## src/rtl/store_buffer_pkg.sv

```systemverilog
// Shared types for the store buffer: memory access size, bus command and
// the buffered store entry.
package store_buffer_pkg;

   localparam int XLEN = 32;

   typedef enum logic [1:0] {
      BYTE = 2'd0,
      HALF = 2'd1,
      WORD = 2'd2
   } MEM_SIZE;

   typedef enum logic [1:0] {
      BUS_NONE  = 2'd0,
      BUS_LOAD  = 2'd1,
      BUS_STORE = 2'd2
   } BUS_COMMAND;

   typedef struct packed {
      logic [XLEN-1:0] addr;
      logic [XLEN-1:0] data;
      MEM_SIZE         size;
   } SB_ENTRY;

   // Two addresses fall in the same naturally aligned 32-bit word.
   function automatic logic same_word(input logic [XLEN-1:0] a,
                                      input logic [XLEN-1:0] b);
      return a[XLEN-1:2] == b[XLEN-1:2];
   endfunction

endpackage

```

## src/rtl/store_buffer_cam.sv

```systemverilog
// Load forwarding search over the occupied store buffer entries; the
// youngest entry in the same word decides between a forward and a stall.
module store_buffer_cam
   import store_buffer_pkg::*;
#(
   parameter int DEPTH = 4
) (
   input  SB_ENTRY                  entries [DEPTH],
   input  logic [$clog2(DEPTH)-1:0] head,
   input  logic [$clog2(DEPTH):0]   count,
   input  logic [XLEN-1:0]          ld_addr,
   input  logic [1:0]               ld_size,
   output logic                     ld_hit,
   output logic                     ld_conflict,
   output logic [XLEN-1:0]          ld_data
);

   localparam int PTR_W = $clog2(DEPTH);
   localparam int CNT_W = PTR_W + 1;

   logic [PTR_W-1:0] idx;
   logic             found;
   logic             exact;
   logic [XLEN-1:0]  fwd_data;

   always_comb begin
      // NOTE: every combinational output gets a default before the loop so no
      // path leaves a variable unassigned, which would infer a latch.
      idx      = '0;
      found    = 1'b0;
      exact    = 1'b0;
      fwd_data = '0;
      // Walk oldest to youngest so the last match is the youngest one.
      for (int k = 0; k < DEPTH; k++) begin
         idx = head + PTR_W'(k);
         if ((CNT_W'(k) < count) && same_word(entries[idx].addr, ld_addr)) begin
            found    = 1'b1;
            exact    = (entries[idx].addr == ld_addr) && (entries[idx].size == WORD)
                       && (ld_size == WORD);
            fwd_data = entries[idx].data;
         end
      end
      ld_hit      = found && exact;
      ld_conflict = found && !exact;
      ld_data     = (found && exact) ? fwd_data : '0;
   end

endmodule

```

## src/rtl/store_buffer.sv

```systemverilog
// Circular FIFO of pending stores draining to Dmem from the head entry.
// Load forwarding is built only when STORE_BUF_FWD_EN is defined.
module store_buffer
   import store_buffer_pkg::*;
#(
   parameter int DEPTH = 4
) (
   input  logic                   clock,
   input  logic                   reset,
   input  logic                   st_req,
   input  logic [XLEN-1:0]        st_addr,
   input  logic [XLEN-1:0]        st_data,
   input  logic [1:0]             st_size,
   output logic                   st_ack,
   output logic                   dmem_req,
   output logic [XLEN-1:0]        dmem_addr,
   output logic [XLEN-1:0]        dmem_data,
   output logic [1:0]             dmem_size,
   output BUS_COMMAND             dmem_command,
   input  logic                   dmem_grant,
   output logic [$clog2(DEPTH):0] count,
   output logic                   full,
   output logic                   empty,
   input  logic [XLEN-1:0]        ld_addr,
   input  logic [1:0]             ld_size,
   output logic                   ld_hit,
   output logic                   ld_conflict,
   output logic [XLEN-1:0]        ld_data
);

   localparam int PTR_W = $clog2(DEPTH);
   localparam int CNT_W = PTR_W + 1;
   localparam logic [PTR_W-1:0] PTR_ONE = 1;
   localparam logic [CNT_W-1:0] CNT_ONE = 1;

   SB_ENTRY          entries [DEPTH];
   logic [PTR_W-1:0] head;
   logic [PTR_W-1:0] tail;
   logic             push;
   logic             pop;

   assign full  = (count == CNT_W'(DEPTH));
   assign empty = (count == '0);

   // A pop this cycle deliberately does not open a slot for a new store.
   assign st_ack = st_req && !full && !reset;
   assign push   = st_ack;
   assign pop    = !empty && dmem_grant;

   always_ff @(posedge clock) begin
      if (reset) begin
         head  <= '0;
         tail  <= '0;
         count <= '0;
      end else begin
         if (push) tail <= tail + PTR_ONE;
         if (pop)  head <= head + PTR_ONE;
         case ({push, pop})
            2'b10:   count <= count + CNT_ONE;
            2'b01:   count <= count - CNT_ONE;
            default: count <= count;
         endcase
      end
   end

   // NOTE: entry storage has no reset; occupancy is defined by head/count
   // alone, so stale contents are never observed.
   always_ff @(posedge clock) begin
      if (push) entries[tail] <= '{addr: st_addr, data: st_data, size: MEM_SIZE'(st_size)};
   end

   assign dmem_req     = !empty;
   assign dmem_addr    = entries[head].addr;
   assign dmem_data    = entries[head].data;
   assign dmem_size    = entries[head].size;
   assign dmem_command = dmem_req ? BUS_STORE : BUS_NONE;

`ifdef STORE_BUF_FWD_EN
   store_buffer_cam #(
      .DEPTH(DEPTH)
   ) u_cam (
      .entries    (entries),
      .head       (head),
      .count      (count),
      .ld_addr    (ld_addr),
      .ld_size    (ld_size),
      .ld_hit     (ld_hit),
      .ld_conflict(ld_conflict),
      .ld_data    (ld_data)
   );
`else
   // Without forwarding, any buffered store stalls every load.
   logic unused_ld;
   assign unused_ld   = ^{ld_addr, ld_size};
   assign ld_hit      = 1'b0;
   assign ld_conflict = !empty;
   assign ld_data     = '0;
`endif

endmodule

```

## config.mk

```make
export PLATFORM = asap7
export DESIGN_NAME = store_buffer
export DESIGN_NICKNAME = d
export VERILOG_FILES = /design/src/rtl/store_buffer_pkg.sv /design/src/rtl/store_buffer_cam.sv /design/src/rtl/store_buffer.sv
export SDC_FILE = /design/constraint.sdc
export NUM_CORES = 1
export LEC_CHECK = 0
export BUFFER_PORTS_ARGS = -buffer_cell BUFx2_ASAP7_75t_R
export CORE_ASPECT_RATIO = 2
export CORE_MARGIN = 3
export CORE_UTILIZATION = 46
export CORNER = TC
export CTS_CLUSTER_SIZE = 24
export DETAILED_ROUTE_END_ITERATION = 10
export GPL_ROUTABILITY_DRIVEN = 0
export PLACE_DENSITY = 0.68
export SYNTH_ARGS = -nofsm -noshare
export SYNTH_HDL_FRONTEND = slang
export SYNTH_HIERARCHICAL = 1
export SYNTH_MINIMUM_KEEP_SIZE = 0
export SYNTH_SLANG_ARGS = --single-unit
```

## constraint.sdc

```tcl
# times in ps, capacitances in fF
create_clock -name clock -period 370 [get_ports clock]
set_input_delay 18.5 -clock clock [delete_from_list [all_inputs] [get_ports clock]]
set_output_delay 18.5 -clock clock [all_outputs]
set_load 2 [all_outputs]
```

Yosys cells after proc, flatten, opt, wreduce, memory -nomap -nowiden
Memories as Yosys holds them, arrays and structs flattened. A register that Yosys moved wholly into a read port is not among the register bits. Cells that the tools add are included.

Add/subtract/negate cells: 4. Multipliers: 0. Div/mod/pow operators: 0. $lt $le $gt $ge: 0. Eq/ne operators: 3. Shifts and indexed selects: 0. Muxes and demuxes: 6. Bitwise gates (word level): 0. Reduce and logical (&&, ||, !) cells: 8.

Operators with widths (count): $mux W2 (3); $pmux W3 S2 (1); $add A2 B1 Y2 const B (2); $add A3 B1 Y3 const B (1); $eq A3 B3 Y1 const B (1); $logic_and A1 B1 Y1 (3); $logic_not A1 Y1 (3); $logic_not A3 Y1 (1); $sub A3 B1 Y3 const B (1); $eq A2 B1 Y1 const B (1); $eq A2 B2 Y1 const B (1); $mux W1 (2); $reduce_bool A2 Y1 (1).

Register bits: 7. Bits in latches: 0. Bits in writable memories: 264. Bits in read-only memories: 0. Bits of input ports: 104. Output and inout bits: 109. Word-level logic and storage cells: 25. Memories kept: 1.

Memory list: entries (words 4, bits a word 66, rd ports 1, clocked after memory_dff 1, write ports 1, line store_buffer.sv:36) `SB_ENTRY entries [DEPTH];`.

Logic depth before layout (Yosys ltp)
Gate-level depths: netlist (run 1).

Depth after elaboration: 6. Depth in mapped cells: 8. Mapped depth without buffers: 5.

Worst setup path before layout (run 1)
OpenSTA, ideal clock, no wires.

Path type: register to register. From: reg count[0]. To: mem entries[2][63] in the netlist's numbering. Library setup time: 17.8 ps. Arrival time: 241.0 ps. Data required time: 352.2 ps. Setup slack: 111.1 ps. Cell stages (with the launch flop): 9. Buffers on the path: 3. Period minus slack after synthesis: 258.9 ps. Path through: DFFHQNx1 > BUFx6f > AND2x4 > AO211x2 > INVx2 > BUFx6f > BUFx2 > AND4x1 > AO21x2.

Cells in the longest elaborated chain, start to end: 6.

RTL lines: start, declared (line store_buffer.sv:21) `output logic [$clog2(DEPTH):0] count,`; start signal, assigned (line store_buffer.sv:59) `2'b10: count <= count + CNT_ONE;`; start signal, assigned (line store_buffer.sv:60) `2'b01: count <= count - CNT_ONE;`; start signal, assigned (line store_buffer.sv:61) `default: count <= count;`; $eq A3 B3 Y1 (line store_buffer.sv:42) `assign full = (count == CNT_W'(DEPTH));`; $logic_not A1 Y1 (line store_buffer.sv:46) `assign st_ack = st_req && !full && !reset;`; $logic_and A1 B1 Y1 (2 in a row) (line store_buffer.sv:46); $mux W1 (line store_buffer.sv:69) `if (push) entries[tail] <= '{addr: st_addr, data: st_data, size: MEM_SIZE'(st_size)};`; $mux W1 (implied by the code) (line store_buffer.sv:69); end, declared (line store_buffer.sv:36).

Every way passes these cells.

Final worst setup path (run 1)
From: reg count[0]. To: out st_ack.

Cells in the longest elaborated chain, start to end: 4.

RTL lines: $eq A3 B3 Y1 (line store_buffer.sv:42); $logic_not A1 Y1 (line store_buffer.sv:46); $logic_and A1 B1 Y1 (2 in a row) (line store_buffer.sv:46); end, declared (line store_buffer.sv:14) `output logic st_ack,`.

Every way passes these cells.

==> results of run 1 <==
[placed cells by master, fill, tap and decap left out, drive strengths merged, types with 6 or more instances in the layout]
master  count
BUF       377
DFFHQN    273
AND4      198
TIELO      34
NOR2       66
AO21      329
NAND2      67
INV       275
OR4        66
AND3        6
OA21       68
OR3         8
OA211      66
[cell type report]
cell class / instances / area share [%]
Inverter: 274 / 5.52
Tie cell: 34 / 0.678
Tap cell: 212 / 2.82
Sequential cell: 273 / 36.4
Clock buffer: 22 / 2.41
Timing Repair Buffer: 355 / 12.9
Multi-Input combinational cell: 892 / 39.3
Clock inverter: 1 / 0.0465
[through the flow]
step | area, µm² | utilization [%] | std cells | power, mW | setup TNS (ps)
after floorplan | 195 | - | 1669 | 1.90 | 0
after global placement | 200 | 48.5 | 1860 | 2.03 | 0
after detailed placement | 200 | 48.5 | 1860 | 2.03 | 0
after CTS | 219 | 53.0 | 2057 | 2.64 | 0
after global routing | 219 | 53.2 | 2063 | 2.71 | -10.7
final | 219 | 53.2 | 2063 | 2.63 | -3.96
[cells by family after synthesis]
| family | share of synthesized area [%] |
|---|---|
| simple gates | 21.0 |
| xor+xnor | 0.249 |
| other cells | 0.0226 |
| compound gates | 23.4 |
| buf+inv | 14.2 |
| flops | 41.2 |
[worst max-delay path, cell delays in order (launching register included)]
cell and delay, ps:
DFFHQNx2 72, AND2x4 29, AO211x2 35, INVx5 14, BUFx10 28, BUFx6f 40
[flip-flops by register name, indices dropped and copies added, names as in the netlist, named ones only]
| name | cells |
|---|---|
| tail | 2 |
| entries | 264 |
| head | 2 |
| count | 3 |
[layer usage]
layer  track usage (%)  vias to the layer above  part of all wire, %
M7                   0                        -                    0
M2                17.3                     8156                   36
M1                   -                     5906                    -
M4                3.20                       93                   13
M3                16.6                      938                   49
M5                1.49                        0                  2.4
M6                   0                        0                    0
[repair_timing]
| action | 4_1_cts | 5_1_grt |
|---|---|---|
| setup buffers | 4 | 6 |
| endpoints found under the hold margin | 273 | 0 |
| resized for setup | 2 | 9 |
| endpoints found under the setup margin | 29 | 18 |
| pin swaps | 0 | 4 |
| hold buffers | 170 | 0 |
[where the power goes]
group / internal (mW) / total, mW / switching, mW
Combinational: 0.371 / 0.705 / 0.334
Sequential: 1.22 / 1.33 / 0.109
Clock: 0.298 / 0.594 / 0.296
Total: 1.89 / 2.63 / 0.739
[final timing paths]
| check | startpoint | endpoint | slack, ps | cells after the start |
|---|---|---|---|---|
| worst min-delay path | st_data[4] | entries[3][6] | 4 | 4 |
| worst max register to register | count[0] | entries[2][63] | 57 | 6 |
| worst max-delay path | count[0] | st_ack | -4 | 5 |
| worst min register to register | entries[0][39] | entries[0][39] | 54 | 1 |
==> results.cfg, run 1 <==
[timing]
fin_crit_ps = 374
worst_slew_pin_slew_ps = 208
rsz0062_at_grt = yes
finalMaxSlewViolations = 0
finalWorstSetupSlack_ps = -3.96
setup_viol = 1
fmax_ghz = 2.67
finClkSkew_ps = 7.34
maxSlewHeadroom_pct = 35.1
finalHoldViolations = 0
period_share_pct = 101
whs_ps = 3.94

[route]
ant_nets = 0
drt_iter0_drc = 477
wl_m2_um = 1770
drt-total-wl_um = 4960
vias = 15100
m4_length_um = 627
wl_per_cell_um = 2.40
avgViaCountPerCell = 7.32
dr.pass1.iters = 4
drc = 0
route.m3.wl_um = 2440

[die]
rows = 106
core_area_um2 = 413
io-pin-count = 213
dieArea_um2 = 717
start_util_pct = 46.8
die_h_um = 35.0
die_w_um = 20.5

[power]
power.density_mw_per_mm2 = 12000
ir_drop_v = 0.00437
leakage_nw = 196

[status]
violations = negative setup slack
status = finished with violations

[global_routing]
grt_max_degree = 125
grt_overflow = 0
track_usage_pct = 7.98
grt_pass1_vias = 13900
grt_pass1_wl_um = 7530

[synth]
ys_warn_count = 32
synth_top_area_share_pct = 41.2
synth_seq_cells = 273
synthMostInstantiatedCell = AO21x1
ys.flop_type = DFFHQNx1
async_reset_ff_share_pct = 0
synth.avg_cell_area_um2 = 0.118
yosysUniqueCellTypes = 27
yosysTopAreaCell = DFFHQNx1
synth_cells = 1636
yosysSeqAreaShare_pct = 41.2
synth_common_cells = AO21x1 (282), DFFHQNx1 (273), INVx1 (272)
synth.cell_area_um2 = 193
synth.top_cells.by_area = DFFHQNx1 (41%), AO21x1 (13%), AND4x1 (10%)

[critical_path]
critPathCaptureType = output pin
worstPathArrival_ps = 355
path_max_fanout = 72
worstPathRequired_ps = 352
worstSetupStartpointType = register
critical_path_class = reg2out

[layout]
drive_gt1_share_pct = 31.4
area_delta_synth_final_pct = 13.6
insertedDiodeCount = 0
layout.nets = 1949
register_area_um2 = 79.7
multi_input_area_um2 = 86.1
fill_cells = 2161

[clock_tree]
clock_sinks = 273
cts_tree = done
h-tree-depth = 1
cts_buffers = 15
cts_root_buffer = BUFx8
cts_buffer_depth = 3
clk_latency_ps = 83
clk_pin_slew_worst_paths_ps = 17

[hold_path]
hp-class = in2reg

[place]
preCtsSetupSlack_ps = 50.5
post-dp-hpwl_um = 2820
portBuffers = 144

[run]
cap_violations = 0
Note: power is estimated with default switching activity, not from simulation.
==> run 2, diff against run 1 <==
--- a/config.mk
+++ b/config.mk
@@ -14,8 +14,7 @@
 export DETAILED_ROUTE_END_ITERATION = 10
 export GPL_ROUTABILITY_DRIVEN = 0
 export PLACE_DENSITY = 0.68
+export SKIP_CTS_REPAIR_TIMING = 1
 export SYNTH_ARGS = -nofsm -noshare
 export SYNTH_HDL_FRONTEND = slang
-export SYNTH_HIERARCHICAL = 1
-export SYNTH_MINIMUM_KEEP_SIZE = 0
 export SYNTH_SLANG_ARGS = --single-unit
==> results.cfg, run 2 <==
[clock_tree]
clock_sinks = 273
h-tree-depth = 1
cts_tree = done
cts_buffers = 15
cts_root_buffer = BUFx8
clk_latency_ps = 83
cts_buffer_depth = 3
clk_pin_slew_worst_paths_ps = 17

[layout]
insertedDiodeCount = 0
top_register = entries
layout.nets = 1964
register_area_um2 = 79.7
multi_input_area_um2 = 86.1
final_common_cell = BUFx2
final_core_util_pct = 53.4
mostFrequentLayoutCells = BUFx2 (334), AO21x1 (282), INVx1 (269), DFFHQNx1 (267), AND4x1 (198)
largest_reg_flops = 264
area_delta_synth_final_pct = 14.1
fill_cells = 2143
reg_top3 = entries: 264 flops, count: 3 flops
drive_gt1_share_pct = 31.9

[place]
portBuffers = 144
post-dp-hpwl_um = 2820
preCtsSetupSlack_ps = 50.5

[timing]
finalMaxSlewViolations = 0
period_share_pct = 103
worst_slew_pin_slew_ps = 208
finClkSkew_ps = 7.32
maxSlewHeadroom_pct = 35.1
fin_tns_setup_ps = -47.3
finalHoldViolations = 0
setup_viol = 12
fmax_ghz = 2.62
fin_crit_ps = 382
finalWorstSetupSlack_ps = -11.7

[route]
vias = 15200
route.m3.wl_um = 2430
m4_length_um = 644
wl_m2_um = 1770
drt_iter0_drc = 470
dr.pass1.iters = 4
wl_per_cell_um = 2.39
ant_nets = 0
drc = 0
drt-total-wl_um = 4970
avgViaCountPerCell = 7.31

[critical_path]
worstSetupStartpointType = register
critPathCaptureType = output pin
max_stage_delay_ps = 73
cp_cell_sequence = BUFx6f, BUFx24, OA211x2, AO21x1, BUFx2
critical-path-slowest-cell = DFFHQNx3
worst-path-buf-inv = 3
path_max_fanout = 79
worstPathRequired_ps = 352
critical-path-top-delay-family = compound AO/OA/AOI/OAI gates
critical_path_class = reg2out
worstPathArrival_ps = 363

[synth]
ys.flop_type = DFFHQNx1
synth_top_area_share_pct = 41.2
synthMostInstantiatedCell = AO21x1
synth_cells = 1636
synth.avg_cell_area_um2 = 0.118
async_reset_ff_share_pct = 0
yosysSeqAreaShare_pct = 41.2
ys_warn_count = 1
synth.cell_area_um2 = 193
synth.top_cells.by_area = DFFHQNx1 (41%), AO21x1 (13%), AND4x1 (10%)
yosysUniqueCellTypes = 27
synth_seq_cells = 273
yosysTopAreaCell = DFFHQNx1
synth_common_cells = AO21x1 (282), DFFHQNx1 (273), INVx1 (272)

[die]
rows = 106
die_h_um = 35.0
io-pin-count = 213
core_area_um2 = 413
die_w_um = 20.5
start_util_pct = 46.8
dieArea_um2 = 717

[power]
power_mw = 2.63
power.share.sequential_pct = 50.5
p_switching_uw = 740
p_int_mw = 1.89
clkPwrFrac_pct = 22.6
ir_drop_v = 0.00433
pwr-share-comb_pct = 26.9
leakage_nw = 196
power.density_mw_per_mm2 = 11900
switching_share_pct = 28.1

[global_routing]
track_usage_pct = 7.71
grt_max_degree = 125
grt_overflow = 0
grt_pass1_wl_um = 7220
grt_pass1_vias = 13000

[run]
cap_violations = 0

[status]
status = finished with violations
violations = negative setup slack

[hold_path]
hp-class = in2reg
==> run 2: cell counts after synthesis <==
No cell type changed its count.
==> run 2: cell type report <==
class | count | area share, %
tie cells | 34 | 0.675
well taps | 212 | 2.81
clock inverters | 1 | 0.0463
flip-flops and latches | 273 | 36.2
inverters | 274 | 5.49
multi-input cells | 892 | 39.1
clock buffers | 22 | 2.40
repair buffers | 370 | 13.3
==> run 2: worst paths after layout <==
check | startpoint | to | slack (ps) | cells after the start
max | register | dmem_addr[6] | -12 | 5
min | st_addr[28] | entries[3][62] | 3 | 4
max reg2reg | count[0] | entries[2][63] | 55 | 6
min reg2reg | entries[0][39] | entries[0][39] | 54 | 1
==> run 2: metrics by stage <==
step                std cells  hold WS, ps  cell area (µm²)
detailed placement       1860         35.3              200
global placement         1860         35.0              200
finish                   2078         2.63              220
floorplan                1669         13.2              195
CTS                      1883        -57.6              206
global route             2078       -0.102              220
==> run 2: power by group through the flow <==
| stage | registers (mW) | logic [mW] | clock network, mW |
|---|---|---|---|
| final | 1.33 | 0.708 | 0.594 |
| after global routing | 1.34 | 0.753 | 0.622 |
| after CTS | 1.33 | 0.675 | 0.600 |
| after detailed placement | 1.36 | 0.669 | 0 |
| after global placement | 1.36 | 0.664 | 0 |
| after floorplan | 1.35 | 0.553 | 0 |
==> run 2: tightest hold or removal path, cell delays in order <==
cell    delay, ps
BUFx2          14
BUFx2          18
OR4x1          15
OA21x2         17
==> run 2: layer usage <==
layer | share of wire, % | GRT usage [%] | vias to the layer above
M1 | - | - | 5936
M3 | 49 | 15.5 | 987
M6 | 0 | 0 | 0
M5 | 2.5 | 1.71 | 0
M2 | 36 | 16.9 | 8172
M7 | 0 | 0 | -
M4 | 13 | 3.26 | 95
==> run 2: kinds of logic after synthesis <==
kind of cell	share of synthesized area (%)
and+or+nand+nor	21.0
buffers and inverters	14.2
xor gates and xnor gates	0.249
other	0.0226
DFF	41.2
AOI/OAI and AO/OA	23.4
==> run 3, diff against run 2 <==
--- a/config.mk
+++ b/config.mk
@@ -13,7 +13,8 @@
 export CTS_CLUSTER_SIZE = 24
 export DETAILED_ROUTE_END_ITERATION = 10
 export GPL_ROUTABILITY_DRIVEN = 0
-export PLACE_DENSITY = 0.68
+export PLACE_DENSITY = 0.65
+export SETUP_SLACK_MARGIN = 5.0
 export SKIP_CTS_REPAIR_TIMING = 1
 export SYNTH_ARGS = -nofsm -noshare
 export SYNTH_HDL_FRONTEND = slang
==> results.cfg, run 3 (synthesis gave the netlist of run 2 again) <==
[route]
ant_nets = 0
wl_per_cell_um = 2.40
avgViaCountPerCell = 7.26
drt_iter0_drc = 295
dr.pass1.iters = 4
drt-total-wl_um = 5020
route.m3.wl_um = 2490
vias = 15200
dr.max_layer_used = M5
m4_length_um = 635
drc = 0
wl_m2_um = 1760

[timing]
fmax_ghz = 2.60
fin_crit_ps = 384
finClkSkew_ps = 8.25
rsz0062_at_grt = yes
finalWorstSetupSlack_ps = -14.1
finalHoldViolations = 0
worst_slew_pin_slew_ps = 203
setup_viol = 1
period_share_pct = 104
whs_ps = 1.43
maxSlewHeadroom_pct = 36.5
finalMaxSlewViolations = 0

[layout]
final_common_cell = BUFx2
mostFrequentLayoutCells = BUFx2 (334), AO21x1 (282), INVx1 (269), DFFHQNx1 (267), AND4x1 (198)
layout.nets = 1975
final_cell_count_no_fill = 2088
top_register = entries
insertedDiodeCount = 0
area_delta_synth_final_pct = 14.7
largest_reg_flops = 264
fill_cells = 2295
drive_gt1_share_pct = 32.3
reg_top3 = entries: 264 flops, count: 3 flops
final_area_um2 = 221

[critical_path]
timing.rr.start = count[0]
worstSetupStartpointType = register
worstPathArrival_ps = 366
path_max_fanout = 89
worstPathRequired_ps = 352
reg2reg_depth = 6
critical_path_class = reg2out
critical_path.reg2reg.endpoint = entries[0][33]
critPathCaptureType = output pin
r2r_setup_slack_ps = 52

[clock_tree]
cts_root_buffer = BUFx8
cts_buffer_depth = 3
cts_buffers = 15
clk_pin_slew_worst_paths_ps = 18
clk_latency_ps = 84
cts_tree = done
clock_sinks = 273
h-tree-depth = 1

[global_routing]
grt_overflow = 0
track_usage_pct = 7.72
grt_max_degree = 90
grt_pass1_wl_um = 7200
grt_pass1_vias = 13100

[hold_path]
hp-class = in2reg
worstHoldStart = st_size[0]
hold_depth = 4
hold_end = entries[3][0]

[power]
ir_drop_v = 0.00415
power.density_mw_per_mm2 = 11800
power_mw = 2.62
leakage_nw = 199

[status]
violations = negative setup slack
status = finished with violations

[die]
dieArea_um2 = 717
die_h_um = 35.0
rows = 106
core_area_um2 = 413
die_w_um = 20.5
start_util_pct = 46.8
io-pin-count = 213

[place]
portBuffers = 144
post-dp-hpwl_um = 2870
placed_area_um2 = 200
dp.cells = 1864

[run]
cap_violations = 0
[run 3: cell count changes in the layout (fill, tap and decap cells not counted)]
cell and change:
BUFx8 +1, BUFx24 -2, INVx5 -1, INVx3 +1
BUFx3 +8, BUFx16f +2, BUFx6f +1, BUFx10 -2
BUFx4f -2, BUFx12f +4
[run 3: worst max path at each step]
| stage | start | endpoint | cells after the start |
|---|---|---|---|
| detailed placement | count[0] | entries[2][36] | 6 |
| global route | count[0] | st_ack | 5 |
| global placement | count[0] | entries[2][32] | 6 |
| CTS | count[0] | st_ack | 5 |
| finish | count[0] | st_ack | 5 |
| floorplan | count[0] | entries[2][63] | 8 |
[run 3: cell type report]
class,instances,area [µm²],area share (%)
tap,212,6.18,2.79
timing repair buffer,381,30.7,13.8
clock inverter,1,0.0729,0.0329
inverter,274,12.1,5.46
clock buffer,21,5.12,2.31
tie,34,1.49,0.671
sequential,273,79.7,36.0
multi-input combinational,892,86.1,38.9
[run 3: report_power, final]
part           switching, mW  leakage [nW]  total, mW  internal, mW
Sequential             0.109          62.4       1.33          1.22
Combinational          0.336           129      0.711         0.375
Clock                  0.294          7.89      0.582         0.288
Total                  0.738           199       2.62          1.88
[run 3: worst max-delay path, cell delays in order, from the launching register on]
cell and delay, ps:
DFFHQNx2 70, AND2x4 27, AO211x2 37, INVx5 13, BUFx16f 26, BUFx6f 49
[run 3: routing by layer]
metal,GRT usage (%),vias to the layer above
M6,0,0
M3,15.8,911
M4,3.38,92
M1,-,5957
M7,0,-
M2,16.3,8206
M5,1.91,0
[run 3: per-stage QoR]
step	util [%]	setup TNS [ps]	worst slack, ps
global route	53.7	-17.7	-17.7
CTS	49.8	-157	-21.2
global placement	48.5	0	56.1
floorplan	-	0	111
finish	53.7	-14.1	-14.1
detailed placement	48.5	0	54.3
